`config.mk`:
```
export PLATFORM = asap7
export DESIGN_NAME = lock_sequencer_flat
export DESIGN_NICKNAME = d
export VERILOG_FILES = /design/src/rtl/lock_sequencer_pkg.sv /design/src/rtl/lock_sequencer_if.sv /design/src/rtl/lock_timer.sv /design/src/rtl/lock_sequencer.sv /design/src/flat_wrapper.sv
export SDC_FILE = /design/constraint.sdc
export NUM_CORES = 1
export LEC_CHECK = 0
export BUFFER_PORTS_ARGS = -buffer_cell BUFx3_ASAP7_75t_R
export CAP_MARGIN = 20
export CORE_MARGIN = 1
export CORE_UTILIZATION = 51
export CORNER = TC
export CTS_CLUSTER_DIAMETER = 10
export DETAILED_ROUTE_END_ITERATION = 12
export PLACE_DENSITY = 0.82
export SYNTH_ARGS = -nofsm -noshare
export SYNTH_HDL_FRONTEND = slang
export SYNTH_SLANG_ARGS = --single-unit
```
`constraint.sdc`:
```
# times in ps, capacitances in fF
create_clock -name clk -period 610 [get_ports clk]
set_input_delay 30.5 -clock clk [delete_from_list [all_inputs] [get_ports clk]]
set_output_delay 30.5 -clock clk [all_outputs]
set_load 3 [all_outputs]
```
`src/rtl/lock_sequencer_pkg.sv`:
```
// Shared types and helpers for the lock sequencer.
// Holds the FSM state encoding and the counter width helpers.
package lock_sequencer_pkg;

    typedef enum logic [2:0] {
        ST_IDLE        = 3'd0,
        ST_STORE_ENTRY = 3'd1,
        ST_INPUT_ENTRY = 3'd2,
        ST_COMPARE     = 3'd3,
        ST_WAIT_RESULT = 3'd4,
        ST_UNLOCKED    = 3'd5,
        ST_LOCKOUT     = 3'd6
    } state_t;

    function automatic int cmax(input int a, input int b);
        return (a > b) ? a : b;
    endfunction

    // Bits needed to hold the values 0..n.
    function automatic int cnt_w(input int n);
        return (n < 2) ? 1 : $clog2(n + 1);
    endfunction

endpackage

```
`src/rtl/lock_sequencer_if.sv`:
```
// Button/result inputs and strobe/status outputs of the lock sequencer.
// master: button and checker side. slave: the sequencer.
interface lock_sequencer_if
    import lock_sequencer_pkg::*;
#(
    parameter int PW_LEN    = 4,
    parameter int MAX_FAILS = 3
);

    logic                           store_btn;
    logic                           input_btn;
    logic                           submit_btn;
    logic                           correct_password;
    logic                           invalid_password;
    logic                           store_value;
    logic                           input_value;
    logic                           input_reset;
    logic                           compare;
    logic                           unlock;
    logic                           sleep;
    logic [cnt_w(PW_LEN)-1:0]       digit_count;
    logic [cnt_w(MAX_FAILS)-1:0]    fail_count;

    modport master (
        output store_btn, input_btn, submit_btn,
        output correct_password, invalid_password,
        input  store_value, input_value, input_reset, compare,
        input  unlock, sleep, digit_count, fail_count
    );

    modport slave (
        input  store_btn, input_btn, submit_btn,
        input  correct_password, invalid_password,
        output store_value, input_value, input_reset, compare,
        output unlock, sleep, digit_count, fail_count
    );

endinterface

```
`src/rtl/lock_timer.sv`:
```
// Loadable down-counter shared by the result, lockout and relock timers.
// Ports: clk, rst (async high), i_load, i_value, o_expired (count is zero).
module lock_timer #(
    parameter int W = 8
) (
    input  logic         clk,
    input  logic         rst,
    input  logic         i_load,
    input  logic [W-1:0] i_value,
    output logic         o_expired
);

    logic [W-1:0] r_cnt;

    always_ff @(posedge clk or posedge rst) begin
        if (rst) begin
            r_cnt <= '0;
        end else if (i_load) begin
            r_cnt <= i_value;
        end else if (r_cnt != '0) begin
            r_cnt <= r_cnt - 1'b1;
        end
    end

    assign o_expired = (r_cnt == '0);

endmodule

```
`src/rtl/lock_sequencer.sv`:
```
// Sequencer for the code checker: button edges -> strobes, fail count,
// timed lockout and unlock. Ports: clk, system_reset (async high),
// bus (lock_sequencer_if.slave). Macro LOCK_AUTO_RELOCK_EN enables
// automatic relock after RELOCK_CYCLES without a button edge.
module lock_sequencer
    import lock_sequencer_pkg::*;
#(
    parameter int PW_LEN         = 4,
    parameter int MAX_FAILS      = 3,
    parameter int LOCK_CYCLES    = 50_000_000,
    parameter int RESULT_TIMEOUT = 16,
    parameter int RELOCK_CYCLES  = 250_000_000
) (
    input  logic           clk,
    input  logic           system_reset,
    lock_sequencer_if.slave bus
);

    localparam int DCW = cnt_w(PW_LEN);
    localparam int FCW = cnt_w(MAX_FAILS);
    localparam int TW  = cnt_w(cmax(cmax(LOCK_CYCLES, RESULT_TIMEOUT),
                                    RELOCK_CYCLES));

    localparam logic [DCW-1:0] DC_FULL  = DCW'(PW_LEN);
    localparam logic [FCW-1:0] FC_MAX   = FCW'(MAX_FAILS);
    // Timers load N-1 so the state lasts exactly N cycles.
    localparam logic [TW-1:0]  T_RESULT = TW'(RESULT_TIMEOUT - 1);
    localparam logic [TW-1:0]  T_LOCK   = TW'(LOCK_CYCLES - 1);
    localparam logic [TW-1:0]  T_RELOCK = TW'(RELOCK_CYCLES - 1);

    state_t         r_state;
    state_t         w_state_nxt;
    logic [DCW-1:0] r_dc;
    logic [DCW-1:0] w_dc_nxt;
    logic [FCW-1:0] r_fc;
    logic [FCW-1:0] w_fc_nxt;
    logic [FCW-1:0] w_fc_inc;
    logic           r_pw_set;
    logic           w_pw_set_nxt;

    logic r_sto_q;
    logic r_inp_q;
    logic r_sub_q;
    logic r_sto_edge;
    logic r_inp_edge;
    logic r_sub_edge;

    logic w_sto;
    logic w_inp;
    logic w_sub;
    logic w_fail;

    logic          w_load;
    logic [TW-1:0] w_tval;
    logic          w_expired;

    logic w_store_value;
    logic w_input_value;
    logic w_input_reset;
    logic w_compare;
    logic w_unlock;
    logic w_sleep;

    lock_timer #(
        .W (TW)
    ) u_timer (
        .clk       (clk),
        .rst       (system_reset),
        .i_load    (w_load),
        .i_value   (w_tval),
        .o_expired (w_expired)
    );

    // One winning edge per cycle: submit > input > store.
    assign w_sub = r_sub_edge;
    assign w_inp = r_inp_edge & ~r_sub_edge;
    assign w_sto = r_sto_edge & ~r_inp_edge & ~r_sub_edge;

    assign w_fc_inc = (r_fc == FC_MAX) ? FC_MAX : r_fc + 1'b1;
    // Invalid overrides a simultaneous correct.
    assign w_fail   = bus.invalid_password |
                      (w_expired & ~bus.correct_password);

    always_ff @(posedge clk or posedge system_reset) begin
        if (system_reset) begin
            r_state    <= ST_IDLE;
            r_dc       <= '0;
            r_fc       <= '0;
            r_pw_set   <= 1'b0;
            r_sto_q    <= 1'b0;
            r_inp_q    <= 1'b0;
            r_sub_q    <= 1'b0;
            r_sto_edge <= 1'b0;
            r_inp_edge <= 1'b0;
            r_sub_edge <= 1'b0;
        end else begin
            r_state    <= w_state_nxt;
            r_dc       <= w_dc_nxt;
            r_fc       <= w_fc_nxt;
            r_pw_set   <= w_pw_set_nxt;
            r_sto_q    <= bus.store_btn;
            r_inp_q    <= bus.input_btn;
            r_sub_q    <= bus.submit_btn;
            r_sto_edge <= bus.store_btn & ~r_sto_q;
            r_inp_edge <= bus.input_btn & ~r_inp_q;
            r_sub_edge <= bus.submit_btn & ~r_sub_q;
        end
    end

    always_comb begin
        w_state_nxt   = r_state;
        w_dc_nxt      = r_dc;
        w_fc_nxt      = r_fc;
        w_pw_set_nxt  = r_pw_set;
        w_store_value = 1'b0;
        w_input_value = 1'b0;
        w_input_reset = 1'b0;
        w_compare     = 1'b0;
        w_unlock      = 1'b0;
        w_sleep       = 1'b0;
        w_load        = 1'b0;
        w_tval        = '0;
        unique case (r_state)
            ST_IDLE: begin
                if (w_inp) begin
                    w_input_reset = 1'b1;
                    w_dc_nxt      = '0;
                    w_state_nxt   = ST_INPUT_ENTRY;
                end else if (w_sto && !r_pw_set) begin
                    // The entering edge is also the first digit.
                    w_store_value = 1'b1;
                    w_dc_nxt      = DCW'(1);
                    w_state_nxt   = ST_STORE_ENTRY;
                end
            end
            ST_STORE_ENTRY: begin
                if (r_dc == DC_FULL) begin
                    w_pw_set_nxt = 1'b1;
                    w_dc_nxt     = '0;
                    w_state_nxt  = ST_IDLE;
                end else if (w_sto) begin
                    w_store_value = 1'b1;
                    w_dc_nxt      = r_dc + 1'b1;
                end
            end
            ST_INPUT_ENTRY: begin
                if (w_sub) begin
                    if (r_dc == DC_FULL) begin
                        w_state_nxt = ST_COMPARE;
                    end else begin
                        w_input_reset = 1'b1;
                        w_dc_nxt      = '0;
                    end
                end else if (w_inp && r_dc < DC_FULL) begin
                    w_input_value = 1'b1;
                    w_dc_nxt      = r_dc + 1'b1;
                end
            end
            ST_COMPARE: begin
                w_compare   = 1'b1;
                w_load      = 1'b1;
                w_tval      = T_RESULT;
                w_state_nxt = ST_WAIT_RESULT;
            end
            ST_WAIT_RESULT: begin
                if (w_fail) begin
                    w_fc_nxt = w_fc_inc;
                    w_dc_nxt = '0;
                    if (w_fc_inc == FC_MAX) begin
                        w_load      = 1'b1;
                        w_tval      = T_LOCK;
                        w_state_nxt = ST_LOCKOUT;
                    end else begin
                        w_state_nxt = ST_IDLE;
                    end
                end else if (bus.correct_password) begin
                    w_fc_nxt    = '0;
                    w_load      = 1'b1;
                    w_tval      = T_RELOCK;
                    w_state_nxt = ST_UNLOCKED;
                end
            end
            ST_UNLOCKED: begin
                w_unlock = 1'b1;
                if (w_sub) begin
                    w_dc_nxt    = '0;
                    w_state_nxt = ST_IDLE;
                end else if (w_sto) begin
                    w_store_value = 1'b1;
                    w_dc_nxt      = DCW'(1);
                    w_state_nxt   = ST_STORE_ENTRY;
                end
`ifdef LOCK_AUTO_RELOCK_EN
                else if (w_inp) begin
                    w_load = 1'b1;
                    w_tval = T_RELOCK;
                end else if (w_expired) begin
                    w_dc_nxt    = '0;
                    w_state_nxt = ST_IDLE;
                end
`else
`endif
            end
            ST_LOCKOUT: begin
                w_sleep = 1'b1;
                if (w_expired) begin
                    w_fc_nxt    = '0;
                    w_dc_nxt    = '0;
                    w_state_nxt = ST_IDLE;
                end
            end
            default: begin
                w_state_nxt = ST_IDLE;
            end
        endcase
    end

    assign bus.store_value = w_store_value;
    assign bus.input_value = w_input_value;
    assign bus.input_reset = w_input_reset;
    assign bus.compare     = w_compare;
    assign bus.unlock      = w_unlock;
    assign bus.sleep       = w_sleep;
    assign bus.digit_count = r_dc;
    assign bus.fail_count  = r_fc;

endmodule

```
`src/flat_wrapper.sv`:
```
// flat-port wrapper written by rule: the top's interface ports become plain ports
module lock_sequencer_flat import lock_sequencer_pkg::*;
#(
    parameter int PW_LEN         = 4,
    parameter int MAX_FAILS      = 3,
    parameter int LOCK_CYCLES    = 50_000_000,
    parameter int RESULT_TIMEOUT = 16,
    parameter int RELOCK_CYCLES  = 250_000_000
)
  (clk, system_reset, bus_store_btn, bus_input_btn, bus_submit_btn, bus_correct_password, bus_invalid_password, bus_store_value, bus_input_value, bus_input_reset, bus_compare, bus_unlock, bus_sleep, bus_digit_count, bus_fail_count);
  lock_sequencer_if #(.PW_LEN(PW_LEN), .MAX_FAILS(MAX_FAILS)) bus_i ();
  input  logic clk;
  input  logic system_reset;
  input wire logic [$bits(bus_i.store_btn)-1:0] bus_store_btn;
  input wire logic [$bits(bus_i.input_btn)-1:0] bus_input_btn;
  input wire logic [$bits(bus_i.submit_btn)-1:0] bus_submit_btn;
  input wire logic [$bits(bus_i.correct_password)-1:0] bus_correct_password;
  input wire logic [$bits(bus_i.invalid_password)-1:0] bus_invalid_password;
  output wire logic [$bits(bus_i.store_value)-1:0] bus_store_value;
  output wire logic [$bits(bus_i.input_value)-1:0] bus_input_value;
  output wire logic [$bits(bus_i.input_reset)-1:0] bus_input_reset;
  output wire logic [$bits(bus_i.compare)-1:0] bus_compare;
  output wire logic [$bits(bus_i.unlock)-1:0] bus_unlock;
  output wire logic [$bits(bus_i.sleep)-1:0] bus_sleep;
  output wire logic [$bits(bus_i.digit_count)-1:0] bus_digit_count;
  output wire logic [$bits(bus_i.fail_count)-1:0] bus_fail_count;
  assign bus_i.store_btn = bus_store_btn;
  assign bus_i.input_btn = bus_input_btn;
  assign bus_i.submit_btn = bus_submit_btn;
  assign bus_i.correct_password = bus_correct_password;
  assign bus_i.invalid_password = bus_invalid_password;
  assign bus_store_value = bus_i.store_value;
  assign bus_input_value = bus_i.input_value;
  assign bus_input_reset = bus_i.input_reset;
  assign bus_compare = bus_i.compare;
  assign bus_unlock = bus_i.unlock;
  assign bus_sleep = bus_i.sleep;
  assign bus_digit_count = bus_i.digit_count;
  assign bus_fail_count = bus_i.fail_count;
  lock_sequencer #(.PW_LEN(PW_LEN), .MAX_FAILS(MAX_FAILS), .LOCK_CYCLES(LOCK_CYCLES), .RESULT_TIMEOUT(RESULT_TIMEOUT), .RELOCK_CYCLES(RELOCK_CYCLES)) u_core (.clk(clk), .system_reset(system_reset), .bus(bus_i));
endmodule
```
Word level (Yosys, flattened, before mapping)

Cells that the tools add are included.

Register bits after elaboration: 43
Bits in latches: 0
Bits in writable memories: 0
Bits in read-only memories: 0
Bits of input ports: 7
Output and inout bits: 11
Word-level logic and storage cells: 113
Memories kept: 0

Add/sub/neg operators: 3
Multipliers: 0
Div/mod/pow operators: 0
Order comparisons: 1
Eq/ne operators: 20
Shifts and indexed selects: 0
Muxes and demuxes: 51
Bitwise gates (word level): 14
Reduce and logical (&&, ||, !) cells: 13

Operators with widths:

| kind                    | count |
|---|---|
| $mux W28                | 4 |
| $pmux W28 S2            | 1 |
| $mux W3                 | 18 |
| $logic_not A28 Y1       | 1 |
| $reduce_bool A28 Y1     | 1 |
| $sub A28 B1 Y28 const B | 1 |
| $mux W26                | 1 |
| $pmux W3 S7             | 1 |
| $pmux W3 S6             | 1 |
| $mux W1                 | 17 |
| $eq A3 B3 Y1 const B    | 4 |
| $ne A3 B1 Y1 const B    | 4 |
| $ne A2 B1 Y1 const B    | 5 |
| $mux W2                 | 4 |
| $reduce_and A8 Y1       | 1 |
| $and A1 B1 Y1           | 7 |
| $reduce_and A7 Y1       | 1 |
| $eq A3 B2 Y1 const B    | 2 |
| $not A1 Y1              | 6 |
| $reduce_bool A6 Y1      | 1 |
| $eq A2 B2 Y1 const B    | 2 |
| $pmux W1 S2             | 2 |
| $pmux W2 S2             | 1 |
| $reduce_bool A2 Y1      | 2 |
| 13 further kinds        | 14 |

Longest topological paths before layout

Gate-level depths: netlist (run 1).

Word-level depth: 7
Depth in mapped cells: 9

Modules after synthesis

A second synthesis (run 1) with hierarchy kept.

Cell total of the unflattened synthesis: 265
Area total of the unflattened synthesis: 39.570 um^2

By module, submodules not included:

| module         | times used | cells each | area each (um^2) |
|---|---|---|---|
| lock_timer     | 1          | 147        | 24.801 |
| lock_sequencer | 1          | 118        | 14.770 |

Worst setup path before layout (run 1)

No wires, ideal clock.

Path type: reg-to-reg
From: register u_core.u_timer.r_cnt[1]
To: register u_core.u_timer.r_cnt[12]
Arrival time: 315.9 ps
Slack: 275.6 ps
Cell stages (with the launch flop): 8
Path through: DFFASRHQNx1 AND5x2 AND4x2 AND5x2 OA211x2 BUFx6f AO21x2 AND2x4

Cells in the longest elaborated chain, start to end: 6
Elaborated cells on any way between the ends: 12
Those cells by class: 1 x add/sub; 6 x mux; 2 x bitwise; 3 x reduce/logical

RTL lines:

| what                                                    | line             | text |
|---|---|---|
| start: declaration                                      | lock_timer.sv:13 | `logic [W-1:0] r_cnt;` |
| start signal: assignment                                | lock_timer.sv:19 | `r_cnt <= i_value;` |
| start signal: assignment                                | lock_timer.sv:21 | `r_cnt <= r_cnt - 1'b1;` |
| branches (longest 6 deep; another with $sub A28 B1 Y28) | -                |  |

Several ways; the timed one is not identified. The select of a mux whose other input is x is not followed.
A chain may end at the register's enable or synchronous reset.

Final worst setup path (run 1)

From: register u_core.r_state[0]
To: output bus_compare

Cells in the longest elaborated chain, start to end: 2

RTL lines:

| what                     | line                  | text |
|---|---|---|
| start: declaration       | lock_sequencer.sv:31  | `state_t r_state;` |
| start signal: assignment | lock_sequencer.sv:97  | `r_state <= w_state_nxt;` |
| $eq A3 B2 Y1             | lock_sequencer.sv:123 | `unique case (r_state)` |
| $mux W1                  | lock_sequencer.sv:123 |  |
| end: declaration         | flat_wrapper.sv:22    | `output wire logic [$bits(bus_i.compare)-1:0] bus_compare;` |

Every way passes these cells.

==> flow_metrics.py, run 1 <==
metrics = {
    "outcome": {
        "status": "completed",
    },
    "sta": {
        "max_freq_ghz": 2.536,
        "worstMarginPinSlew_ps": 130.5,
        "finalHoldViolations": 0,
        "worst_slack_ps": 215.7,
        "fin_crit_ps": 394.3,
        "min_period_over_period": 0.6464,
        "rsz0062_at_grt": "no",
        "slew_violations": 0,
        "slew_headroom": 0.5922,
        "finalSetupViolations": 0,
        "totalNegativeSetupSlack_ps": 0,
        "skew_ps": 6.280,
    },
    "grt": {
        "grt_overflow": 0,
        "grt_pass1_vias": 2499,
        "grt_usage": 0.07504,
        "grt_max_degree": 44,
        "grt_pass1_wl_microns": 1168,
    },
    "power_and_ir_drop": {
        "peakVddDrop_mv": 2.392,
        "p_leak_nw": 33.02,
        "powerDensity_nw_per_um2": 9890,
    },
    "synth": {
        "yosysWarnings": 1,
        "netlist_area_sq_um": 40.56,
        "ys_ff_latch": 43,
        "ys_types": 39,
        "async_flop_share": 1.000,
        "syn_avg_cell_area_sq_um": 0.1475,
        "ys_seq_area_frac": 0.4019,
        "synth_cells": 275,
        "synthFlopType": "DFFASRHQNx1",
    },
    "critical_path": {
        "rr_worst_depth": 6,
        "r2r-start": "u_core.u_timer.r_cnt[1]",
        "rrSetupSlack_ps": 247,
        "arrival_ps": 364,
        "cp-start-kind": "register",
        "crit_required_ps": 580,
        "crit_chain": "NOR2x1 > NAND2x1 > INVx1 > BUFx3",
        "cpPeakStageDelay_ps": 105,
        "regToRegEndpoint": "u_core.u_timer.r_cnt[15]",
        "end_kind": "output pin",
        "cp_slowest_cell": "DFFASRHQNx1",
        "path_max_fanout": 12,
        "setup.worst_path.class": "register to output pin",
    },
    "clock_tree": {
        "cts.path.max_buffers": 2,
        "cts_sinks": 43,
        "root_buffer": "BUFx2",
        "cts_setup_buffers": 0,
        "cts_tree": "done",
        "htreeDepth": 2,
        "clock_latency_ps": 56,
        "clk_pin_slew_ps": 38,
        "cts_buffers": 5,
    },
    "placement": {
        "hpwlAfterDp_microns": 528.8,
        "portBuffers": 17,
        "dpl_cell_area_sq_um": 45.04,
        "pre_cts_slack_ps": 256.7,
        "gp_congestion": 0.5492,
    },
    "route": {
        "drc_errors": 0,
        "first_pass_iters": 4,
        "detail_route.iter0.violations": 78,
        "viasPerCell": 6.781,
        "drt_wl_total_microns": 712,
        "drt-wirelength-per-cell_microns": 1.749,
        "vias": 2760,
        "drtAntennaViolNets": 0,
    },
    "die": {
        "die_h_microns": 10.92,
        "initial_core_util": 0.5301,
        "fp.dieArea_sq_um": 119.2,
        "rows": 32,
        "fp.coreArea_sq_um": 76.52,
        "io_pins": 18,
        "fp.dieW_microns": 10.92,
    },
    "finish": {
        "final_cell_mix": "DFFASRHQNx1, TIEHIx1, AND2x2",
        "post_route_cells_drive_above_1_share": 0.3761,
        "final_area_sq_um": 46.28,
        "antenna_cells": 0,
        "n_fill_cell": 398,
        "areaGrowthSynthToFinish_pct": 14.09,
        "finalNetCount": 349,
    },
    "flow_run": {
        "maxCapViolations": 0,
    },
    "hold_path": {
        "hold_class": "primary input to async pin",
    },
}
[cell type report]
class / instances / area (sq um) / share of cell area
Multi-Input combinational cell: 201 / 22.48 / 0.4858
Sequential cell: 43 / 16.30 / 0.3522
Timing Repair Buffer: 27 / 2.231 / 0.04820
Tie cell: 43 / 1.881 / 0.04064
Tap cell: 64 / 1.866 / 0.04033
Inverter: 21 / 0.9331 / 0.02016
Clock buffer: 6 / 0.4374 / 0.009452
Clock inverter: 2 / 0.1458 / 0.003151
[per-layer routing]
layer,share of wire,vias to the layer above,wire length [microns],global-route usage
M7,0,-,0,0
M3,0.50,146,356,0.1498
M5,0.020,0,14,0.01806
M2,0.38,1523,272,0.1817
M6,0,0,0,0
M1,-,1073,-,-
M4,0.096,18,68,0.01638
[worst max-delay path by stage]
stage	from	to	slack, ps	cells past startpoint
global route	u_core.r_state[0]	bus_compare	201	4
global placement	u_core.u_timer.r_cnt[1]	u_core.u_timer.r_cnt[15]	261	6
floorplan	u_core.u_timer.r_cnt[1]	u_core.u_timer.r_cnt[12]	276	7
detailed placement	u_core.u_timer.r_cnt[1]	u_core.u_timer.r_cnt[23]	257	6
CTS	u_core.r_state[0]	bus_compare	217	4
finish	u_core.r_state[0]	bus_compare	216	4
[stage by stage]
step	total power [mW]	std cells	utilization	hold WS, ps
finish	0.4577	407	0.6048	6.508
global placement	0.4143	390	0.5886	35.32
CTS	0.4566	406	0.6038	0.03600
floorplan	0.3887	317	-	20.12
global route	0.4747	407	0.6048	8.514
detailed placement	0.4186	390	0.5886	35.41
[synth_stat cells, types with 4 or more instances]
| cell type | instances | area (sq um) |
|---|---|---|
| AND5x1 | 4 | 0.4666 |
| BUFx2 | 5 | 0.3645 |
| NAND2x1 | 11 | 0.9623 |
| NOR3x1 | 4 | 0.6415 |
| INVx1 | 20 | 0.8748 |
| DFFASRHQNx1 | 43 | 16.30 |
| OA21x2 | 17 | 1.735 |
| AND2x2 | 22 | 1.925 |
| NOR2x1 | 9 | 0.7873 |
| XNOR2x2 | 16 | 2.566 |
| OR3x1 | 5 | 0.4374 |
| AND4x1 | 12 | 1.225 |
| AND3x1 | 19 | 1.662 |
| AND2x4 | 6 | 0.8748 |
| AND4x2 | 7 | 0.8165 |
| AO21x2 | 7 | 0.7144 |
| AOI21x1 | 8 | 0.9331 |
| AO21x1 | 16 | 1.400 |
| OR2x2 | 6 | 0.5249 |
[registers in the layout, indices dropped and copies added, names as in the netlist, 2 cells and up]
name,cells
u_core.bus.fail_count,2
u_core.u_timer.r_cnt,28
u_core.bus.digit_count,3
u_core.r_state,3
[cell families (layout without fill, tap and decap cells)]
kind of cell / count (synthesis) / count (layout) / share of synthesized area
buffers and inverters: 30 / 56 / 0.04277
other: 1 / 43 / 0.001078
AND/OR/NAND/NOR: 114 / 114 / 0.2940
flip-flops: 43 / 43 / 0.4019
AO/OA/AOI/OAI: 68 / 68 / 0.1851
XOR/XNOR: 19 / 19 / 0.07513
[worst max-delay path, delay by kind of cell (launching register included)]
family | cells | cell delay (ps)
DFF | 1 | 105
buffers and inverters | 2 | 91
and+or+nand+nor | 2 | 111
[power by group]
| part | leakage [nW] | switching (mW) | internal (mW) |
|---|---|---|---|
| clock network | 0.563 | 0.0269 | 0.0113 |
| registers | 6.96 | 0.0421 | 0.112 |
| logic | 25.5 | 0.126 | 0.140 |
| total | 33.0 | 0.195 | 0.263 |
[what timing repair did]
| item | 4_1_cts | 5_1_grt |
|---|---|---|
| hold buffers | 8 | 1 |
| gates resized for setup | 0 | 0 |
| hold endpoints to repair | 6 | 2 |
No activity file was read; power rests on OpenSTA's default activity.
==> run 2: changes to the inputs <==
--- a/config.mk
+++ b/config.mk
@@ -12,7 +12,7 @@
 export CORNER = TC
 export CTS_CLUSTER_DIAMETER = 10
 export DETAILED_ROUTE_END_ITERATION = 12
-export PLACE_DENSITY = 0.82
+export PLACE_DENSITY = 0.84
 export SYNTH_ARGS = -nofsm -noshare
 export SYNTH_HDL_FRONTEND = slang
 export SYNTH_SLANG_ARGS = --single-unit
==> constraint.sdc (replaced) <==
# times in ps, capacitances in fF
create_clock -name clk -period 340 [get_ports clk]
set_input_delay 17 -clock clk [delete_from_list [all_inputs] [get_ports clk]]
set_output_delay 17 -clock clk [all_outputs]
set_load 3 [all_outputs]
==> run 2 against run 1 <==
Compared with the run above:
- register-to-register slack got worse by 240 ps
- first-iteration DRC count rose by 1.3%
- clock power is 84% higher
- highest routed layer unchanged
- total power up 87%
- global-route usage hardly changed
- via count rose by 8.0%
- clock-buffer cell count fell by 1
- sequential share of layout area shrank 1.5 points
- core utilization is 2.7 points higher
- cell count up 5.9%
- sequential power rose by 66%
- critical path type is now register to register
==> flow_metrics.py, run 2 (synthesis results as in run 1) <==
metrics = {
    "outcome": {
        "status": "completed",
    },
    "sta": {
        "slew_violations": 0,
        "slew_headroom": 0.5838,
        "finalSetupViolations": 0,
        "fin_crit_ps": 337.0,
        "worstMarginPinSlew_ps": 133.2,
        "max_freq_ghz": 2.968,
        "min_period_over_period": 0.9910,
        "worst_slack_ps": 3.046,
        "skew_ps": 5.503,
        "finalHoldViolations": 0,
    },
    "power_and_ir_drop": {
        "peakVddDrop_mv": 3.766,
        "p_leak_nw": 36.35,
        "powerDensity_nw_per_um2": 17740,
        "total_power_uw": 857.8,
    },
    "finish": {
        "utilization": 0.6319,
        "largest_register_ffs": 28,
        "regMostFlops": "u_core.u_timer.r_cnt",
        "post_route_cells_drive_above_1_share": 0.4169,
        "antenna_cells": 0,
        "final_cell_mix": "DFFASRHQNx1, TIEHIx1, BUFx3",
        "seqCellArea_sq_um": 16.30,
        "areaGrowthSynthToFinish_pct": 19.19,
        "final_area_sq_um": 48.35,
        "multi_input_area_sq_um": 22.48,
        "finalNetCount": 373,
        "n_fill_cell": 381,
    },
    "route": {
        "drt-wirelength-per-cell_microns": 1.710,
        "drt_wl_total_microns": 737,
        "vias": 2980,
        "detail_route.iter0.violations": 79,
        "first_pass_iters": 4,
        "drtAntennaViolNets": 0,
        "drc_errors": 0,
        "viasPerCell": 6.914,
    },
    "clock_tree": {
        "cts_tree": "done",
        "cts_resized": 0,
        "cts.path.max_buffers": 2,
        "cts_buffers": 5,
        "clock_latency_ps": 56,
        "clk_pin_slew_ps": 42,
        "cts_sinks": 43,
        "root_buffer": "BUFx2",
        "htreeDepth": 2,
    },
    "critical_path": {
        "rrSetupSlack_ps": 3,
        "cp-startpoint": "u_core.u_timer.r_cnt[17]",
        "crit_required_ps": 380,
        "cp-start-kind": "register",
        "regToRegEndpoint": "u_core.u_timer.r_cnt[4]",
        "end_kind": "register",
        "rr_worst_depth": 6,
        "setup.worst_path.class": "register to register",
        "path_max_fanout": 11,
        "arrival_ps": 377,
        "r2r-start": "u_core.u_timer.r_cnt[17]",
    },
    "hold_path": {
        "hold_class": "primary input to register",
        "min_to": "u_core.r_inp_q",
        "hold_depth": 4,
        "hp-start": "bus_input_btn",
    },
    "die": {
        "initial_core_util": 0.5301,
        "io_pins": 18,
        "fp.coreArea_sq_um": 76.52,
        "rows": 32,
        "die_h_microns": 10.92,
        "fp.dieArea_sq_um": 119.2,
        "fp.dieW_microns": 10.92,
    },
    "grt": {
        "grt_pass1_wl_microns": 1202,
        "grt_pass1_vias": 2662,
        "grt_overflow": 0,
        "grt_usage": 0.07542,
        "grt_max_degree": 44,
    },
    "placement": {
        "gp_congestion": 0.5564,
        "portBuffers": 17,
        "pre_cts_slack_ps": 17.06,
        "dpl_cell_area_sq_um": 46.52,
        "hpwlAfterDp_microns": 549.6,
    },
    "flow_run": {
        "maxCapViolations": 0,
    },
}
[run 2: area by class of cell]
cell class | instances | share of cell area
repair buffers | 51 | 0.08866
clock buffers | 5 | 0.007539
tie cells | 43 | 0.03890
clock inverters | 3 | 0.004825
multi-input cells | 201 | 0.4650
well taps | 64 | 0.03860
inverters | 21 | 0.01930
flip-flops and latches | 43 | 0.3372
[run 2: stage by stage]
step	instances	setup TNS, ps	hold slack (ps)
after floorplan	317	0	6.624
after global placement	407	0	21.82
after detailed placement	407	0	21.87
after CTS	425	0	1.849
after global routing	431	-0.3488	0.2955
final	431	0	3.173
[run 2: critical path: stages (launching register included)]
cell and delay, ps:
DFFASRHQNx1 75, AND4x1 57, AND5x1 50, AO21x2 27, AO221x2 36, OR2x2 41
OA21x2 30
[run 2: timing repair]
action | in CTS | in global routing
setup buffers | 0 | 4
endpoints found under the hold margin | 49 | 2
hold buffers | 10 | 2
endpoints found under the setup margin | 0 | 1
[run 2: worst max-delay path by stage]
stage	end	slack, ps	cells past startpoint
after floorplan	u_core.u_timer.r_cnt[12]	6	7
after detailed placement	u_core.u_timer.r_cnt[4]	17	6
after global placement	u_core.u_timer.r_cnt[4]	21	6
after global routing	bus_store_value	-0.3	6
final	u_core.u_timer.r_cnt[4]	3	6
after CTS	bus_store_value	5	6
[run 2: per-layer routing]
layer	vias to the layer above	GRT usage	wire (microns)	share of wire
M4	15	0.01471	77	0.10
M6	0	0	0	0
M1	1121	-	-	-
M5	0	0.02014	16	0.022
M7	-	0	0	0
M3	187	0.1505	367	0.50
M2	1657	0.1831	275	0.37
[run 2: power by group]
| group | leakage, nW | internal, mW | total, mW | switching [mW] |
|---|---|---|---|---|
| Combinational | 28.8 | 0.279 | 0.531 | 0.252 |
| Clock | 0.597 | 0.0190 | 0.0702 | 0.0512 |
| Sequential | 6.96 | 0.201 | 0.256 | 0.0555 |
==> run 3: changes to the inputs <==
==> constraint.sdc (replaced) <==
# times in ps, capacitances in fF
create_clock -name clk -period 340 [get_ports clk]
set_input_delay 17 -clock clk [delete_from_list [all_inputs] [get_ports clk]]
set_output_delay 17 -clock clk [all_outputs]
set_load 5 [all_outputs]
==> run 3 against run 2 <==
Compared with the run above:
- clock-buffer cell count stayed put
- core utilization hardly changed
- clock skew is 0.43 ps higher
- largest cell class unchanged
- clock power hardly changed
- critical endpoint unchanged
==> flow_metrics.py, run 3 (synthesis results as in run 1) <==
metrics = {
    "outcome": {
        "status": "completed",
    },
    "route": {
        "route.m4.wl_microns": 67,
        "vias": 2972,
        "wl_m3_microns": 373,
        "drt_wl_total_microns": 739,
        "drc_errors": 0,
        "m2_length_microns": 282,
        "drt-wirelength-per-cell_microns": 1.715,
        "first_pass_iters": 4,
        "viasPerCell": 6.896,
        "drtAntennaViolNets": 0,
        "detail_route.iter0.violations": 53,
    },
    "grt": {
        "grt_pass1_wl_microns": 1202,
        "grt_overflow": 0,
        "grt_usage": 0.07542,
        "grt_pass1_vias": 2662,
        "grt_max_degree": 44,
    },
    "hold_path": {
        "min_to": "u_core.r_inp_q",
        "hold_depth": 4,
        "hold_class": "primary input to register",
        "hp-start": "bus_input_btn",
    },
    "finish": {
        "final_cell_mix": "DFFASRHQNx1, TIEHIx1, BUFx3",
        "post_route_cells_drive_above_1_share": 0.4196,
        "antenna_cells": 0,
        "areaGrowthSynthToFinish_pct": 19.23,
        "finalNetCount": 373,
        "largest_register_ffs": 28,
        "regMostFlops": "u_core.u_timer.r_cnt",
    },
    "critical_path": {
        "r2r-start": "u_core.u_timer.r_cnt[17]",
        "regToRegEndpoint": "u_core.u_timer.r_cnt[4]",
        "rr_worst_depth": 6,
        "path_max_fanout": 11,
        "crit_required_ps": 380,
        "cp-startpoint": "u_core.u_timer.r_cnt[17]",
        "cp-start-kind": "register",
        "setup.worst_path.class": "register to register",
        "end_kind": "register",
        "arrival_ps": 378,
        "rrSetupSlack_ps": 2,
    },
    "sta": {
        "min_period_over_period": 0.9928,
        "totalNegativeSetupSlack_ps": 0,
        "finalSetupViolations": 0,
        "fin_crit_ps": 337.5,
        "finalHoldViolations": 0,
        "skew_ps": 5.934,
        "slew_headroom": 0.5791,
        "worstMarginPinSlew_ps": 134.7,
        "rsz0062_at_grt": "no",
        "max_freq_ghz": 2.963,
        "slew_violations": 0,
    },
    "power_and_ir_drop": {
        "p_leak_nw": 36.40,
        "total_power_uw": 867.7,
        "peakVddDrop_mv": 3.831,
        "powerDensity_nw_per_um2": 17940,
    },
    "die": {
        "initial_core_util": 0.5301,
        "die_h_microns": 10.92,
        "fp.coreArea_sq_um": 76.52,
        "rows": 32,
        "fp.dieArea_sq_um": 119.2,
        "fp.dieW_microns": 10.92,
        "io_pins": 18,
    },
    "clock_tree": {
        "htreeDepth": 2,
        "clock_latency_ps": 57,
        "cts_tree": "done",
        "cts.path.max_buffers": 2,
        "cts_buffers": 5,
        "root_buffer": "BUFx2",
        "clk_pin_slew_ps": 42,
        "cts_sinks": 43,
    },
    "placement": {
        "portBuffers": 17,
        "gp_congestion": 0.5564,
        "hpwlAfterDp_microns": 549.6,
    },
    "flow_run": {
        "maxCapViolations": 0,
    },
}
## run 3: changes by cell type in the layout (fill, tap and decap cells not counted)
| cell | change |
|---|---|
| OR3x2 | +1 |
| OR3x1 | -1 |
## run 3: final cells by class
class | instances | area (sq um)
fillers | 382 | 28.15
well taps | 64 | 1.866
multi-input cells | 201 | 22.50
clock buffers | 5 | 0.3645
repair buffers | 51 | 4.287
tie cells | 43 | 1.881
flip-flops and latches | 43 | 16.30
clock inverters | 3 | 0.2333
inverters | 21 | 0.9331
## run 3: timing repair
item,CTS,global route
resized for setup,0,1
hold endpoints to repair,49,2
setup buffers,0,4
hold buffers,10,2
setup endpoints to repair,0,1
## run 3: how the worst max path moves through the flow
stage / slack (ps) / endpoint
after floorplan: 6 / u_core.u_timer.r_cnt[12]
after global placement: 21 / u_core.u_timer.r_cnt[4]
after detailed placement: 17 / u_core.u_timer.r_cnt[4]
after CTS: 2 / bus_store_value
after global routing: 2 / u_core.u_timer.r_cnt[4]
final: 2 / u_core.u_timer.r_cnt[4]
## run 3: layer usage
layer | share of wire | GRT usage | vias up
M2 | 0.38 | 0.1831 | 1662
M3 | 0.50 | 0.1505 | 173
M5 | 0.022 | 0.02014 | 0
M7 | 0 | 0 | -
M6 | 0 | 0 | 0
M1 | - | - | 1121
M4 | 0.091 | 0.01471 | 16
## run 3: metrics by stage
step	cell area [sq um]	instances	util	setup WS [ps]	hold slack, ps
floorplan	42.40	317	-	5.650	6.624
global placement	46.52	407	0.6080	20.77	21.82
detailed placement	46.52	407	0.6080	17.06	21.87
CTS	47.85	425	0.6254	1.997	1.849
global route	48.36	431	0.6321	1.999	0.2955
finish	48.36	431	0.6321	2.463	3.568
## run 3: worst max-delay path: stages, from the launching register on
cell and delay, ps:
DFFASRHQNx1 75, AND4x1 57, AND5x1 50, AO21x2 28, AO221x2 36, OR2x2 41
OA21x2 30
## run 3: power breakdown
part           leakage (nW)  total, mW  switching (mW)  internal, mW
Clock                 0.597     0.0702          0.0512        0.0190
Combinational          28.8      0.541           0.262         0.280
Sequential             6.96      0.256          0.0554         0.201
